$ cat config.mk
export PLATFORM = asap7
export DESIGN_NAME = ysyx_23060136_exu_scoreboard
export DESIGN_NICKNAME = d
export VERILOG_FILES = /design/src/rtl/ysyx_23060136_DEFINES.sv /design/src/rtl/ysyx_23060136_exu_scoreboard_match.sv /design/src/rtl/ysyx_23060136_exu_scoreboard.sv
export SDC_FILE = /design/constraint.sdc
export NUM_CORES = 1
export LEC_CHECK = 0
export BUFFER_PORTS_ARGS = -buffer_cell BUFx2_ASAP7_75t_R
export CORE_ASPECT_RATIO = 1.5
export CORE_UTILIZATION = 54
export CORNER = TC
export CTS_CLUSTER_SIZE = 30
export DETAILED_ROUTE_END_ITERATION = 12
export HOLD_SLACK_MARGIN = 6.0
export PLACE_DENSITY = 0.88
export SYNTH_ARGS = -nofsm -noshare
export SYNTH_HDL_FRONTEND = slang
export SYNTH_SLANG_ARGS = --single-unit
$ cat constraint.sdc
# times in ps, capacitances in fF
create_clock -name clk -period 860 [get_ports clk]
set_clock_uncertainty 10 [all_clocks]
set_input_delay 86 -clock clk [delete_from_list [all_inputs] [get_ports clk]]
set_output_delay 86 -clock clk [all_outputs]
set_load 2 [all_outputs]
$ cat src/rtl/ysyx_23060136_DEFINES.sv
// Shared widths, the per-stage scoreboard entry and its update rule.
package ysyx_23060136_DEFINES;

    localparam int GPR_W  = 5;
    localparam int CSR_W  = 12;
    localparam int DATA_W = 32;

    // Destination tags of one in-flight instruction held by the scoreboard.
    typedef struct packed {
        logic             valid;
        logic [GPR_W-1:0] rd;
        logic             rd_wen;
        logic [CSR_W-1:0] csr_rd;
        logic             csr_wen;
        logic             is_load;
    } scb_entry_t;

    // Next value of one stage entry: flush beats load, load beats clear, else hold.
    function automatic scb_entry_t scb_next(input scb_entry_t cur,
                                            input scb_entry_t src,
                                            input logic       load,
                                            input logic       clr,
                                            input logic       flush);
        scb_entry_t nxt;
        nxt = cur;
        if (flush) begin
            nxt.valid = 1'b0;
        end else if (load) begin
            nxt = src;
        end else if (clr) begin
            nxt.valid = 1'b0;
        end
        return nxt;
    endfunction

endpackage

$ cat src/rtl/ysyx_23060136_exu_scoreboard_match.sv
// Priority match of one EXU1 source against the three producer stages.
module ysyx_23060136_EXU_SCB_MATCH
    import ysyx_23060136_DEFINES::*;
#(
    parameter int TAG_W        = 5,
    parameter bit ZERO_IS_NULL = 1'b1
) (
    input  logic              req_valid,
    input  logic [TAG_W-1:0]  req_tag,
    input  logic [2:0]        prod_wen,
    input  logic [TAG_W-1:0]  s1_tag,
    input  logic [TAG_W-1:0]  s2_tag,
    input  logic [TAG_W-1:0]  s3_tag,
    input  logic [DATA_W-1:0] s1_data,
    input  logic [DATA_W-1:0] s2_data,
    input  logic [DATA_W-1:0] s3_data,
    input  logic [1:0]        not_ready,
    output logic              hazard,
    output logic [DATA_W-1:0] data,
    output logic              stall
);

    logic       req_ok;
    logic [2:0] hit;

    // Youngest producer wins; x0 never matches for GPR sources.
    always_comb begin
        req_ok = req_valid && (!ZERO_IS_NULL || (req_tag != '0));
        hit[0] = req_ok && prod_wen[0] && (s1_tag == req_tag);
        hit[1] = req_ok && prod_wen[1] && (s2_tag == req_tag);
        hit[2] = req_ok && prod_wen[2] && (s3_tag == req_tag);
        hazard = |hit;
        data   = '0;
        stall  = 1'b0;
        if (hit[0]) begin
            data  = s1_data;
            stall = not_ready[0];
        end else if (hit[1]) begin
            data  = s2_data;
            stall = not_ready[1];
        end else if (hit[2]) begin
            data  = s3_data;
        end
    end

endmodule

$ cat src/rtl/ysyx_23060136_exu_scoreboard.sv
// EXU1 operand scoreboard: tracks S1..S3 destinations, forwards data, stalls on loads.
module ysyx_23060136_exu_scoreboard
    import ysyx_23060136_DEFINES::*;
(
    input  logic              clk,
    input  logic              rst,
    input  logic              EXU1_valid,
    input  logic              EXU1_fire,
    input  logic [GPR_W-1:0]  EXU1_rs1,
    input  logic [GPR_W-1:0]  EXU1_rs2,
    input  logic [CSR_W-1:0]  EXU1_csr_rs,
    input  logic              EXU1_rs1_used,
    input  logic              EXU1_rs2_used,
    input  logic              EXU1_csr_used,
    input  logic [GPR_W-1:0]  EXU1_rd,
    input  logic              EXU1_rd_wen,
    input  logic [CSR_W-1:0]  EXU1_csr_rd,
    input  logic              EXU1_csr_wen,
    input  logic              EXU1_is_load,
    input  logic              S1_fire,
    input  logic              S2_fire,
    input  logic              S3_fire,
    input  logic [DATA_W-1:0] S1_rd_data,
    input  logic [DATA_W-1:0] S2_rd_data,
    input  logic [DATA_W-1:0] S3_rd_data,
    input  logic [DATA_W-1:0] S1_csr_data,
    input  logic [DATA_W-1:0] S2_csr_data,
    input  logic [DATA_W-1:0] S3_csr_data,
    input  logic              S2_data_ok,
    input  logic              PIPE_flush,
    output logic              FORWARD_rs1_hazard_EXU1,
    output logic              FORWARD_rs2_hazard_EXU1,
    output logic              FORWARD_csr_rs_hazard_EXU1,
    output logic [DATA_W-1:0] FORWARD_rs1_data_EXU1,
    output logic [DATA_W-1:0] FORWARD_rs2_data_EXU1,
    output logic [DATA_W-1:0] FORWARD_csr_rs_data_EXU1,
    output logic              FORWARD_stall_EXU1,
    output logic [31:0]       FORWARD_stall_cnt
);

    scb_entry_t  s1_q, s2_q, s3_q;
    scb_entry_t  s1_d, s2_d, s3_d;
    scb_entry_t  exu1_e;
    logic [31:0] stall_cnt_q, stall_cnt_d;
    logic [2:0]  gpr_wen, csr_wen;
    logic [1:0]  gpr_not_ready;
    logic        rs1_stall, rs2_stall, csr_stall;

    // Producer qualifiers: a load in S1 never has data, in S2 only once MEM returns it.
    always_comb begin
        gpr_wen       = {s3_q.valid && s3_q.rd_wen,  s2_q.valid && s2_q.rd_wen,  s1_q.valid && s1_q.rd_wen};
        csr_wen       = {s3_q.valid && s3_q.csr_wen, s2_q.valid && s2_q.csr_wen, s1_q.valid && s1_q.csr_wen};
        gpr_not_ready = {s2_q.is_load && !S2_data_ok, s1_q.is_load};
    end

    ysyx_23060136_EXU_SCB_MATCH #(.TAG_W(GPR_W), .ZERO_IS_NULL(1'b1)) u_match_rs1 (
        .req_valid (EXU1_valid && EXU1_rs1_used),
        .req_tag   (EXU1_rs1),
        .prod_wen  (gpr_wen),
        .s1_tag    (s1_q.rd),
        .s2_tag    (s2_q.rd),
        .s3_tag    (s3_q.rd),
        .s1_data   (S1_rd_data),
        .s2_data   (S2_rd_data),
        .s3_data   (S3_rd_data),
        .not_ready (gpr_not_ready),
        .hazard    (FORWARD_rs1_hazard_EXU1),
        .data      (FORWARD_rs1_data_EXU1),
        .stall     (rs1_stall)
    );

    ysyx_23060136_EXU_SCB_MATCH #(.TAG_W(GPR_W), .ZERO_IS_NULL(1'b1)) u_match_rs2 (
        .req_valid (EXU1_valid && EXU1_rs2_used),
        .req_tag   (EXU1_rs2),
        .prod_wen  (gpr_wen),
        .s1_tag    (s1_q.rd),
        .s2_tag    (s2_q.rd),
        .s3_tag    (s3_q.rd),
        .s1_data   (S1_rd_data),
        .s2_data   (S2_rd_data),
        .s3_data   (S3_rd_data),
        .not_ready (gpr_not_ready),
        .hazard    (FORWARD_rs2_hazard_EXU1),
        .data      (FORWARD_rs2_data_EXU1),
        .stall     (rs2_stall)
    );

    // CSR results exist from S1 onward, so this source is always ready.
    ysyx_23060136_EXU_SCB_MATCH #(.TAG_W(CSR_W), .ZERO_IS_NULL(1'b0)) u_match_csr (
        .req_valid (EXU1_valid && EXU1_csr_used),
        .req_tag   (EXU1_csr_rs),
        .prod_wen  (csr_wen),
        .s1_tag    (s1_q.csr_rd),
        .s2_tag    (s2_q.csr_rd),
        .s3_tag    (s3_q.csr_rd),
        .s1_data   (S1_csr_data),
        .s2_data   (S2_csr_data),
        .s3_data   (S3_csr_data),
        .not_ready (2'b00),
        .hazard    (FORWARD_csr_rs_hazard_EXU1),
        .data      (FORWARD_csr_rs_data_EXU1),
        .stall     (csr_stall)
    );

    // Entry advance, stall generation and saturating stall counter.
    always_comb begin
        FORWARD_stall_EXU1 = rs1_stall || rs2_stall || csr_stall;
        exu1_e.valid   = 1'b1;
        exu1_e.rd      = EXU1_rd;
        exu1_e.rd_wen  = EXU1_rd_wen;
        exu1_e.csr_rd  = EXU1_csr_rd;
        exu1_e.csr_wen = EXU1_csr_wen;
        exu1_e.is_load = EXU1_is_load;
        s1_d = scb_next(s1_q, exu1_e, EXU1_fire && !FORWARD_stall_EXU1, S1_fire, PIPE_flush);
        s2_d = scb_next(s2_q, s1_q,   S1_fire, S2_fire, PIPE_flush);
        s3_d = scb_next(s3_q, s2_q,   S2_fire, S3_fire, PIPE_flush);
        stall_cnt_d = stall_cnt_q;
        if (FORWARD_stall_EXU1 && (stall_cnt_q != 32'hFFFF_FFFF)) begin
            stall_cnt_d = stall_cnt_q + 32'd1;
        end
        FORWARD_stall_cnt = stall_cnt_q;
    end

    // State registers; reset clears only valid bits and the counter.
    always_ff @(posedge clk) begin
        if (rst) begin
            s1_q.valid  <= 1'b0;
            s2_q.valid  <= 1'b0;
            s3_q.valid  <= 1'b0;
            stall_cnt_q <= 32'd0;
        end else begin
            s1_q        <= s1_d;
            s2_q        <= s2_d;
            s3_q        <= s3_d;
            stall_cnt_q <= stall_cnt_d;
        end
    end

    // Advancing into an occupied stage that is not itself advancing drops an instruction.
    a_s2_overrun: assert property (@(posedge clk) disable iff (rst || PIPE_flush)
        !(S1_fire && s2_q.valid && !S2_fire));
    a_s3_overrun: assert property (@(posedge clk) disable iff (rst || PIPE_flush)
        !(S2_fire && s3_q.valid && !S3_fire));
    // A load always writes a GPR by the time it reaches writeback.
    a_s3_load_wen: assert property (@(posedge clk) disable iff (rst)
        !(s3_q.valid && s3_q.is_load && !s3_q.rd_wen));

endmodule
# == After elaboration in Yosys (flattened, before gate mapping) ==
# Cells that the tools add are included.
# op_classes
bitwise,2
muxes,19
n_addsub,1
reduce_logical,47
eq_ne,10
# op_table
op,n
$mux 32,9
$eq 12x12->1,3
$add 32x1->32 const B,1
$logic_and 1x1->1,32
$ne 32x32->1 const B,1
$eq 5x5->1,6
$mux 1,10
$reduce_bool 5->1,2
$reduce_and 3->1,3
$reduce_or 3->1,3
$reduce_bool 2->1,3
$logic_not 1->1,2
$not 1->1,2
$reduce_or 2->1,1
$logic_or 1x1->1,1
# word_totals
input_bits,246
out_inout_bits,132
ff_bits,94

# == Longest topological paths before layout ==
# Gate-level depths: netlist of run 1.
# logic_depth
word_depth,10
depth_mapped,9
mapped_depth_nobuf,7

# == Hierarchy ==
# Synthesis of run 1 repeated with hierarchy kept, for this count alone.
# unflattened
cells_unflattened,989
area_unflattened_um2,120.052
# by_module_without_submodules
module,n_inst,area_per_inst_um2,cells_each
ysyx_23060136_exu_scoreboard,1,61.149,482
ysyx_23060136_EXU_SCB_MATCH (u_match_rs1 ...),2,20.893,185
ysyx_23060136_EXU_SCB_MATCH (u_match_csr),1,17.117,137

# == Least setup slack after synthesis of run 1 ==
# OpenSTA, ideal clock, no wires.
# synth_timing
path_type,input port to output port
start,in EXU1_csr_rs[1]
end,out FORWARD_csr_rs_data_EXU1[1]
required_time_ps,764.0
path_stages,8
path_slack_ps,421.3
arrival_ps,342.7
path_cell_list,XNOR2x2 > OR4x1 > OR5x1 > OR3x1 > BUFx2 > AND3x1 > AO21x1 > AO21x1
# synth_between
elab_chain_len,5
# synth_lines
element,line,source
"start, declared",ysyx_23060136_exu_scoreboard.sv:11,"input logic [CSR_W-1:0] EXU1_csr_rs,"
$eq 12x12->1,ysyx_23060136_exu_scoreboard_match.sv:31,hit[2] = req_ok && prod_wen[2] && (s3_tag == req_tag);
$logic_and 1x1->1,ysyx_23060136_exu_scoreboard_match.sv:31,
$mux 32,ysyx_23060136_exu_scoreboard_match.sv:41,end else if (hit[2]) begin
$mux 32,ysyx_23060136_exu_scoreboard_match.sv:38,end else if (hit[1]) begin
$mux 32 *,ysyx_23060136_exu_scoreboard_match.sv:35,if (hit[0]) begin
"end, declared",ysyx_23060136_exu_scoreboard.sv:36,"output logic [DATA_W-1:0] FORWARD_csr_rs_data_EXU1,"
# Every way passes the cells marked *; elsewhere a longest branch is shown, timed or not.

# == Final worst setup path of run 1 ==
# layout_timing
start,reg s1_q[17] (netlist name)
end,out FORWARD_stall_EXU1
# layout_between
elab_chain_len,4
# layout_lines
element,line,source
"start, declared",ysyx_23060136_exu_scoreboard.sv:41,"scb_entry_t s1_q, s2_q, s3_q;"
$eq 5x5->1,ysyx_23060136_exu_scoreboard_match.sv:29,hit[0] = req_ok && prod_wen[0] && (s1_tag == req_tag);
$logic_and 1x1->1,ysyx_23060136_exu_scoreboard_match.sv:29,
$mux 1,ysyx_23060136_exu_scoreboard_match.sv:35,
$logic_or 1x1->1 *,ysyx_23060136_exu_scoreboard.sv:107,FORWARD_stall_EXU1 = rs1_stall || rs2_stall || csr_stall;
"end, declared",ysyx_23060136_exu_scoreboard.sv:37,"output logic FORWARD_stall_EXU1,"
# Marks and branches as above.

==> results of run 1 <==
[cell families after synthesis]
group           after synthesis
simple gates                413
compound gates              314
buf+inv                     124
flops                        94
xor+xnor                     56
[layout make-up]
| cell class | instances | area (um2) | area share |
|---|---|---|---|
| multi-input combinational | 783 | 77.7 | 0.551 |
| timing repair buffer | 378 | 27.6 | 0.196 |
| sequential | 94 | 27.4 | 0.195 |
| tap | 130 | 3.79 | 0.0269 |
| inverter | 45 | 1.97 | 0.0140 |
| clock buffer | 12 | 1.91 | 0.0136 |
| clock inverter | 4 | 0.569 | 0.00404 |
[per-layer routing]
layer	part of all wire	wire (um)	GRT usage
M2	0.33	1070	0.292
M3	0.46	1520	0.272
M4	0.12	391	0.0433
M5	0.092	303	0.0770
M6	0	0	0
M7	0	0	0
[cells in the final DEF (no fill, tap or decap), types with 3 or more instances in the layout]
cell	synthesis	layout
AOI21x1	44	44
OA211x2	13	13
INVx1	45	45
OR4x1	18	18
XOR2x2	30	30
NOR2x1	16	16
AND3x1	163	163
AOI211x1	5	5
AND2x2	103	103
DFFHQNx1	94	94
AND4x1	17	17
XNOR2x2	26	26
OA21x2	23	23
NAND3x1	4	4
OR2x2	7	7
OA22x2	3	3
BUFx2	74	377
OR3x1	17	17
AND5x1	5	5
NOR3x1	3	3
NAND2x1	49	49
BUFx4	0	9
OR5x1	8	8
AO21x1	212	212
[power breakdown]
group | total (mW) | internal [mW] | switching (mW)
clock | 0.0936 | 0.0466 | 0.0469
sequential | 0.179 | 0.156 | 0.0227
combinational | 0.0882 | 0.0561 | 0.0320
total | 0.361 | 0.259 | 0.102
[flip-flops by register name (all words and copies together) (netlist names)]
name	flops
s2_q	21
gpr_not_ready	1
FORWARD_stall_cnt	32
s3_q	20
s1_q	20
[worst paths after layout]
kind                      endpoint  cells past startpoint            from  slack, ps
min reg2reg                s2_q[0]                      1         s2_q[0]         44
min                        s1_q[9]                      2  EXU1_csr_rd[7]         29
max reg2reg  FORWARD_stall_cnt[24]                      7        s2_q[17]        334
max             FORWARD_stall_EXU1                      6        s1_q[17]        235
[worst max-delay path, cell delays in order, from the launching register on]
cell	delay [ps]
DFFHQNx1	81
XNOR2x2	45
OR4x1	46
OR4x1	126
AO32x1	70
AO21x1	51
BUFx2	40
==> impl_metrics.toml, run 1 <==
[run_status]
status = "complete, no violations"

[sta]
max_freq_mhz = 1600
post-route-min-period_ps = 625
worst_pin_slew_ps = 264
grt_setup_unrepaired = "false"
slew_headroom = 0.176
final-setup-viol-count = 0
period_share = 0.727
whs_ps = 28.6
slew_violations = 0
tns_ps = 0
hold_viol_final = 0
fin_ws_ps = 235

[floorplan]
start_util = 0.547
io_pins = 378
core_um2 = 207
die_w_um = 13.8
dieHeight_um = 19.7
die_area_um2 = 272
num_rows = 65

[pwr]
power_density_mw_per_mm2 = 2560
peakVddDrop_mv = 1.30
power_leakage_nw = 149
p_total_mw = 0.361

[layout]
drive_above_1_share = 0.460
fin_nets = 1557
fillers = 1140
design_area_um2 = 141
fin_util = 0.682
diodes = 0
syn_to_final_growth_pct = 24.6
final_cells = 1446

[synth]
yosys.area.top_type = "DFFHQNx1"
synthAdderAreaFrac = 0
syn_inst = 1001
synth_comb_area_leader = "simple AND/OR/NAND/NOR gates"
synth_most_common_cell = "AO21x1"
ys.warnings.count = 1
synthFlopType = "DFFHQNx1"
synth_top_area_frac = 0.242
synth.avg_cell_area_um2 = 0.113
synth-compound-area-share = 0.275
async_flop_share = 0
synth_area_leaders = "DFFHQNx1, AO21x1, AND3x1, AND2x2, BUFx2"
ys_seq_area_frac = 0.242
synthSimpleGateAreaFrac = 0.333
synth_seq_cells = 94
syn_nets = 1247
synth_xor_area_frac = 0.0794
syn_area_um2 = 113
yosysUniqueCellTypes = 38
synth_commonest_cells = "AO21x1, AND3x1, AND2x2, DFFHQNx1, BUFx2"

[placed_design]
placed_cells_incl_taps = 1430
post-dp-hpwl_mm = 2.52
pre_cts_ws_ps = 284
routabilityCongestion = 0.642
placed_cell_area_um2 = 138
io_buffers = 377

[clocking]
clock_sinks = 94
post-cts-setup-buffers = 0
clk_path_buf_depth = 2
clk_pin_slew_worst_paths_ps = 29
clk_latency_ps = 67
numCtsBuffers = 9
postCtsHoldBufs = 0
cts.root.buffer_cell = "BUFx4"
cts-resized-gates = 0
h-tree-depth = 3
cts_tree = "done"

[setup_path]
crit_arrival_ps = 529
critPathLaunchType = "flop"
critPathKind = "flop to primary output"
cp-end-kind = "primary output"
worstPathMaxFanout = 34
critPathRequiredTime_ps = 764

[global_routing]
overflow = 0
grt_pass1_vias = 10162
grt_max_degree = 45
grtUsageTotal = 0.140
grt_pass1_wl_mm = 4.99

[routing]
vias = 10929
via_per_inst = 7.56
drc = 0
postRouteAntennaNets = 0
first_iter_violations = 257
drtPass1Iterations = 5
wl_per_cell_um = 2.27
wl_mm = 3.29

[min_path]
hp-class = "primary input to flop"

[flow_run]
cap_violations = 0
Power figures use the tool's default switching activity.
==> run 2, diff against run 1 <==
CORE_UTILIZATION = 50   (was 54)
PLACE_DENSITY = 0.83   (was 0.88)
clock period = 610 ps   (was 860 ps; I/O delays follow)
==> run 2 against run 1 <==
  * Sequential cell count unchanged
  * Die area increased by 7.0%
  * Utilization down 3.4 points
  * Final cell count increased by 2.4%
  * Critical path type unchanged
  * Highest routed layer unchanged
==> impl_metrics.toml, run 2 (synthesis results as in run 1) <==
[setup_path]
cpMostUsedCell = "AO21x1"
path_delay_family = "simple AND/OR/NAND/NOR gates"
critPathRequiredTime_ps = 539
crit_arrival_ps = 491
crit_end = "FORWARD_csr_rs_data_EXU1[14]"
critPathLaunchType = "flop"
cpPeakStageDelay_ps = 101
cp-end-kind = "primary output"
path_buf_inv = 1
slowest_stage = "OR3x1"
cp_cell_sequence = "XNOR2x2 -> OR4x1 -> OR5x1 -> OR3x1 -> AND3x1 -> AO21x1 -> AO21x1 -> BUFx2"
regToRegSetupSlack_ps = 133
critPathKind = "flop to primary output"
rr_startpoint = "FORWARD_stall_cnt[2]"
cp.depth = 8
rr_endpoint = "FORWARD_stall_cnt[16]"
worstPathMaxFanout = 32
crit_start = "s2_q[3]"
r2r_cells = 7

[pwr]
power_density_mw_per_mm2 = 3440
switching_share = 0.292
power_frac_clock = 0.232
power_leakage_nw = 152
p_total_mw = 0.493
seq_power_share = 0.511
p_comb_frac = 0.257
p_sw_mw = 0.144
peakVddDrop_mv = 1.38
internal_power_mw = 0.348

[sta]
period_share = 0.921
worst_pin_slew_ps = 246
final-setup-viol-count = 0
max_freq_mhz = 1780
hold_viol_final = 0
slew_headroom = 0.231
slew_violations = 0
post-route-min-period_ps = 562
grt_setup_unrepaired = "false"
tns_ps = 0

[floorplan]
die_w_um = 14.3
dieHeight_um = 20.4
core_um2 = 221
die_area_um2 = 291
start_util = 0.512
num_rows = 67
io_pins = 378

[layout]
design_area_um2 = 143
fillers = 1222
syn_to_final_growth_pct = 26.5
layout.cells.most_common_list = "BUFx2, AO21x1, AND3x1"
register_area_um2 = 27.4
largest_register_ffs = 32
final_common_cell = "BUFx2"
multi_input_area_um2 = 77.7
drive_above_1_share = 0.472
diodes = 0
fin_nets = 1589

[routing]
vias = 11005
routed-wl-m4_um = 386
first_iter_violations = 313
drtPass1Iterations = 4
postRouteAntennaNets = 0
wl_mm = 3.36
wl_per_cell_um = 2.27
drc = 0
via_per_inst = 7.43
wl_m2_mm = 1.10
dr_wl_m3_mm = 1.58

[clocking]
clk_latency_ps = 67
clock_sinks = 94
numCtsBuffers = 9
clk_path_buf_depth = 2
cts.root.buffer_cell = "BUFx4"
cts-resized-gates = 0
cts_tree = "done"
clk_pin_slew_worst_paths_ps = 30
h-tree-depth = 3

[global_routing]
overflow = 0
grt_pass1_vias = 10329
grtUsageTotal = 0.133
grt_pass1_wl_mm = 5.10
grt_max_degree = 44

[placed_design]
io_buffers = 377
placed_cell_area_um2 = 139
post-dp-hpwl_mm = 2.58
routabilityCongestion = 0.631

[run_status]
status = "complete, no violations"

[min_path]
hp-class = "primary input to flop"

[flow_run]
cap_violations = 0
[run 2: changes by cell type in the layout (fill, tap and decap cells not counted), sizes merged]
cell,delta
BUF,+30
INV,+1
[run 2: power by group through the flow]
| stage | registers (mW) | clock network (mW) | logic (mW) |
|---|---|---|---|
| 2_1_floorplan | 0.251 | 0 | 0.0930 |
| 3_3_place_gp | 0.259 | 0 | 0.122 |
| 3_5_place_dp | 0.260 | 0 | 0.124 |
| 4_1_cts | 0.252 | 0.114 | 0.126 |
| 5_1_grt | 0.254 | 0.119 | 0.132 |
| 6_report | 0.252 | 0.114 | 0.127 |
[run 2: per-layer routing]
layer | global-route usage | share of wire | up-vias
M2 | 0.275 | 0.33 | 5582
M7 | 0 | 0 | -
M5 | 0.0656 | 0.085 | 0
M4 | 0.0431 | 0.11 | 264
M6 | 0 | 0 | 0
M3 | 0.267 | 0.47 | 943
M1 | - | - | 4216
[run 2: worst min path at each step]
stage	start	end	slack [ps]	cells after the start
after floorplan	s3_q[1]	s3_q[1]	43	1
after global placement	s3_q[1]	s3_q[1]	44	1
after detailed placement	s3_q[1]	s3_q[1]	44	1
after CTS	rst	FORWARD_stall_cnt[5]	14	2
after global routing	EXU1_csr_rd[9]	s1_q[11]	16	3
final	rst	FORWARD_stall_cnt[5]	18	2
[run 2: worst register-to-register path: stages, from the launching register on]
cell      delay, ps
DFFHQNx1         71
OR5x1            70
OR4x1            62
OR4x2            67
AND2x4           29
AO22x2           67
NAND3x1          55
AND3x2           34
[run 2: area by class of cell]
class                   instances  share of cell area
multi-input cells             783               0.543
repair buffers                410               0.210
flip-flops and latches         94               0.192
well taps                     134              0.0273
inverters                      45              0.0138
clock buffers                  10             0.00948
clock inverters                 5             0.00479
[run 2: per-stage QoR]
stage	hold WS, ps	std cells	util	worst slack (ps)
3_5_place_dp	44.4	1445	0.632	113
2_1_floorplan	42.5	1001	-	210
3_3_place_gp	43.8	1445	0.632	118
6_report	17.6	1481	0.648	48.4
5_1_grt	15.5	1481	0.648	36.2
4_1_cts	14.2	1481	0.648	55.0
[run 2: repair_timing]
item                      CTS  global route
setup buffers               0             0
hold buffers               21             0
hold endpoints to repair   21             0
==> run 3, diff against run 2 <==
HOLD_SLACK_MARGIN = default   (was 6.0)
RECOVER_POWER = 100   (was default)
clock period = 620 ps   (was 610 ps; I/O delays follow)
==> run 3 against run 2 <==
  * Clock power hardly changed
  * Wire length is 1.8% lower
  * Worst hold slack worse by 14 ps
  * Critical path type unchanged
  * Largest cell class unchanged
  * Largest power group unchanged
==> impl_metrics.toml, run 3 (synthesis results as in run 1) <==
[min_path]
min_to = "s1_q[19]"
hp-class = "primary input to flop"
whs_path_depth = 2
min_from = "EXU1_rd[4]"

[layout]
largest_register_ffs = 32
design_area_um2 = 142
layout.cells.most_common_list = "BUFx2, AO21x1, AND3x1"
multi_input_area_um2 = 77.6
final_common_cell = "BUFx2"
register_area_um2 = 27.4
diodes = 0
drive_above_1_share = 0.464
fillers = 1221
fin_nets = 1572
syn_to_final_growth_pct = 25.4

[setup_path]
path_delay_family = "compound AO/OA/AOI/OAI gates"
cp-end-kind = "primary output"
regToRegSetupSlack_ps = 81
worstPathMaxFanout = 34
critPathLaunchType = "flop"
slowest_stage = "DFFHQNx1"
rr_endpoint = "FORWARD_stall_cnt[16]"
path_buf_inv = 2
critPathKind = "flop to primary output"
cpPeakStageDelay_ps = 83
rr_startpoint = "FORWARD_stall_cnt[2]"
crit_arrival_ps = 490
r2r_cells = 7
cp_cell_sequence = "XNOR2x2 -> OR4x1 -> OR4x1 -> BUFx2 -> AO32x1 -> AO21x1 -> BUFx2"
critPathRequiredTime_ps = 548

[global_routing]
grt_pass1_wl_mm = 4.98
grt_max_degree = 45
grt_pass1_vias = 10001
grtUsageTotal = 0.130
overflow = 0

[floorplan]
start_util = 0.512
io_pins = 378
num_rows = 67
core_um2 = 221
dieHeight_um = 20.4
die_w_um = 14.3
die_area_um2 = 291

[placed_design]
pre_cts_ws_ps = 124
placed_cell_area_um2 = 139
post-dp-hpwl_mm = 2.56
io_buffers = 377
routabilityCongestion = 0.628

[run_status]
status = "complete, no violations"

[routing]
postRouteAntennaNets = 0
wl_per_cell_um = 2.25
vias = 10785
drtPass1Iterations = 4
via_per_inst = 7.37
wl_mm = 3.30
first_iter_violations = 299
drc = 0

[sta]
grt_setup_unrepaired = "false"
hold_viol_final = 0
slew_headroom = 0.191
slew_violations = 0
max_freq_mhz = 1780
whs_ps = 3.83
fin_ws_ps = 58.4
period_share = 0.906
worst_pin_slew_ps = 259
tns_ps = 0
final-setup-viol-count = 0
post-route-min-period_ps = 562

[flow_run]
cap_violations = 0

[clocking]
numCtsBuffers = 9
clock_sinks = 94
clk_pin_slew_worst_paths_ps = 31
cts-resized-gates = 0
clk_latency_ps = 67
cts_tree = "done"
h-tree-depth = 3
clk_path_buf_depth = 2
cts.root.buffer_cell = "BUFx4"
postCtsHoldBufs = 0
post-cts-setup-buffers = 0

[pwr]
peakVddDrop_mv = 1.49
power_density_mw_per_mm2 = 3400
power_leakage_nw = 150
[run 3: cell types whose count changed in the layout (fill, tap and decap cells not counted), sizes merged]
cell and delta:
BUF -17
[run 3: layout make-up]
type                       instances  area share
tap                              134      0.0276
sequential                        94       0.193
multi-input combinational        783       0.548
inverter                          45      0.0139
clock buffer                      10     0.00957
timing repair buffer             393       0.203
clock inverter                     5     0.00484
[run 3: layer usage]
metal | vias up | routed length [um] | track usage | share of wire
M1 | 4182 | - | - | -
M6 | 0 | 0 | 0 | 0
M5 | 0 | 301 | 0.0663 | 0.091
M3 | 890 | 1500 | 0.255 | 0.45
M2 | 5466 | 1120 | 0.272 | 0.34
M4 | 247 | 380 | 0.0461 | 0.12
M7 | - | 0 | 0 | 0
[run 3: metrics by stage]
stage	total power, mW	instances	utilization
global placement	0.375	1444	0.631
finish	0.482	1464	0.642
CTS	0.482	1459	0.641
global route	0.494	1464	0.642
floorplan	0.338	1001	-
detailed placement	0.377	1444	0.631
[run 3: worst reg2reg max path: cells and delay by family (launching register included)]
kind,cells,stage delay (ps)
and+or+nand+nor,6,337
DFF,1,70
AOI/OAI and AO/OA,1,109
[run 3: worst max-delay path by stage]
stage	from	endpoint	slack (ps)	cells past startpoint
floorplan	FORWARD_stall_cnt[2]	FORWARD_stall_cnt[16]	220	8
global placement	EXU1_csr_rs[1]	FORWARD_csr_rs_data_EXU1[20]	126	9
detailed placement	EXU1_csr_rs[1]	FORWARD_csr_rs_data_EXU1[12]	124	9
CTS	s2_q[3]	FORWARD_csr_rs_data_EXU1[12]	66	8
global route	s1_q[17]	FORWARD_stall_EXU1	41	7
finish	s1_q[17]	FORWARD_stall_EXU1	58	7
[run 3: power breakdown]
part / switching (mW) / internal, mW
clock: 0.0649 / 0.0470
sequential: 0.0313 / 0.216
combinational: 0.0444 / 0.0781
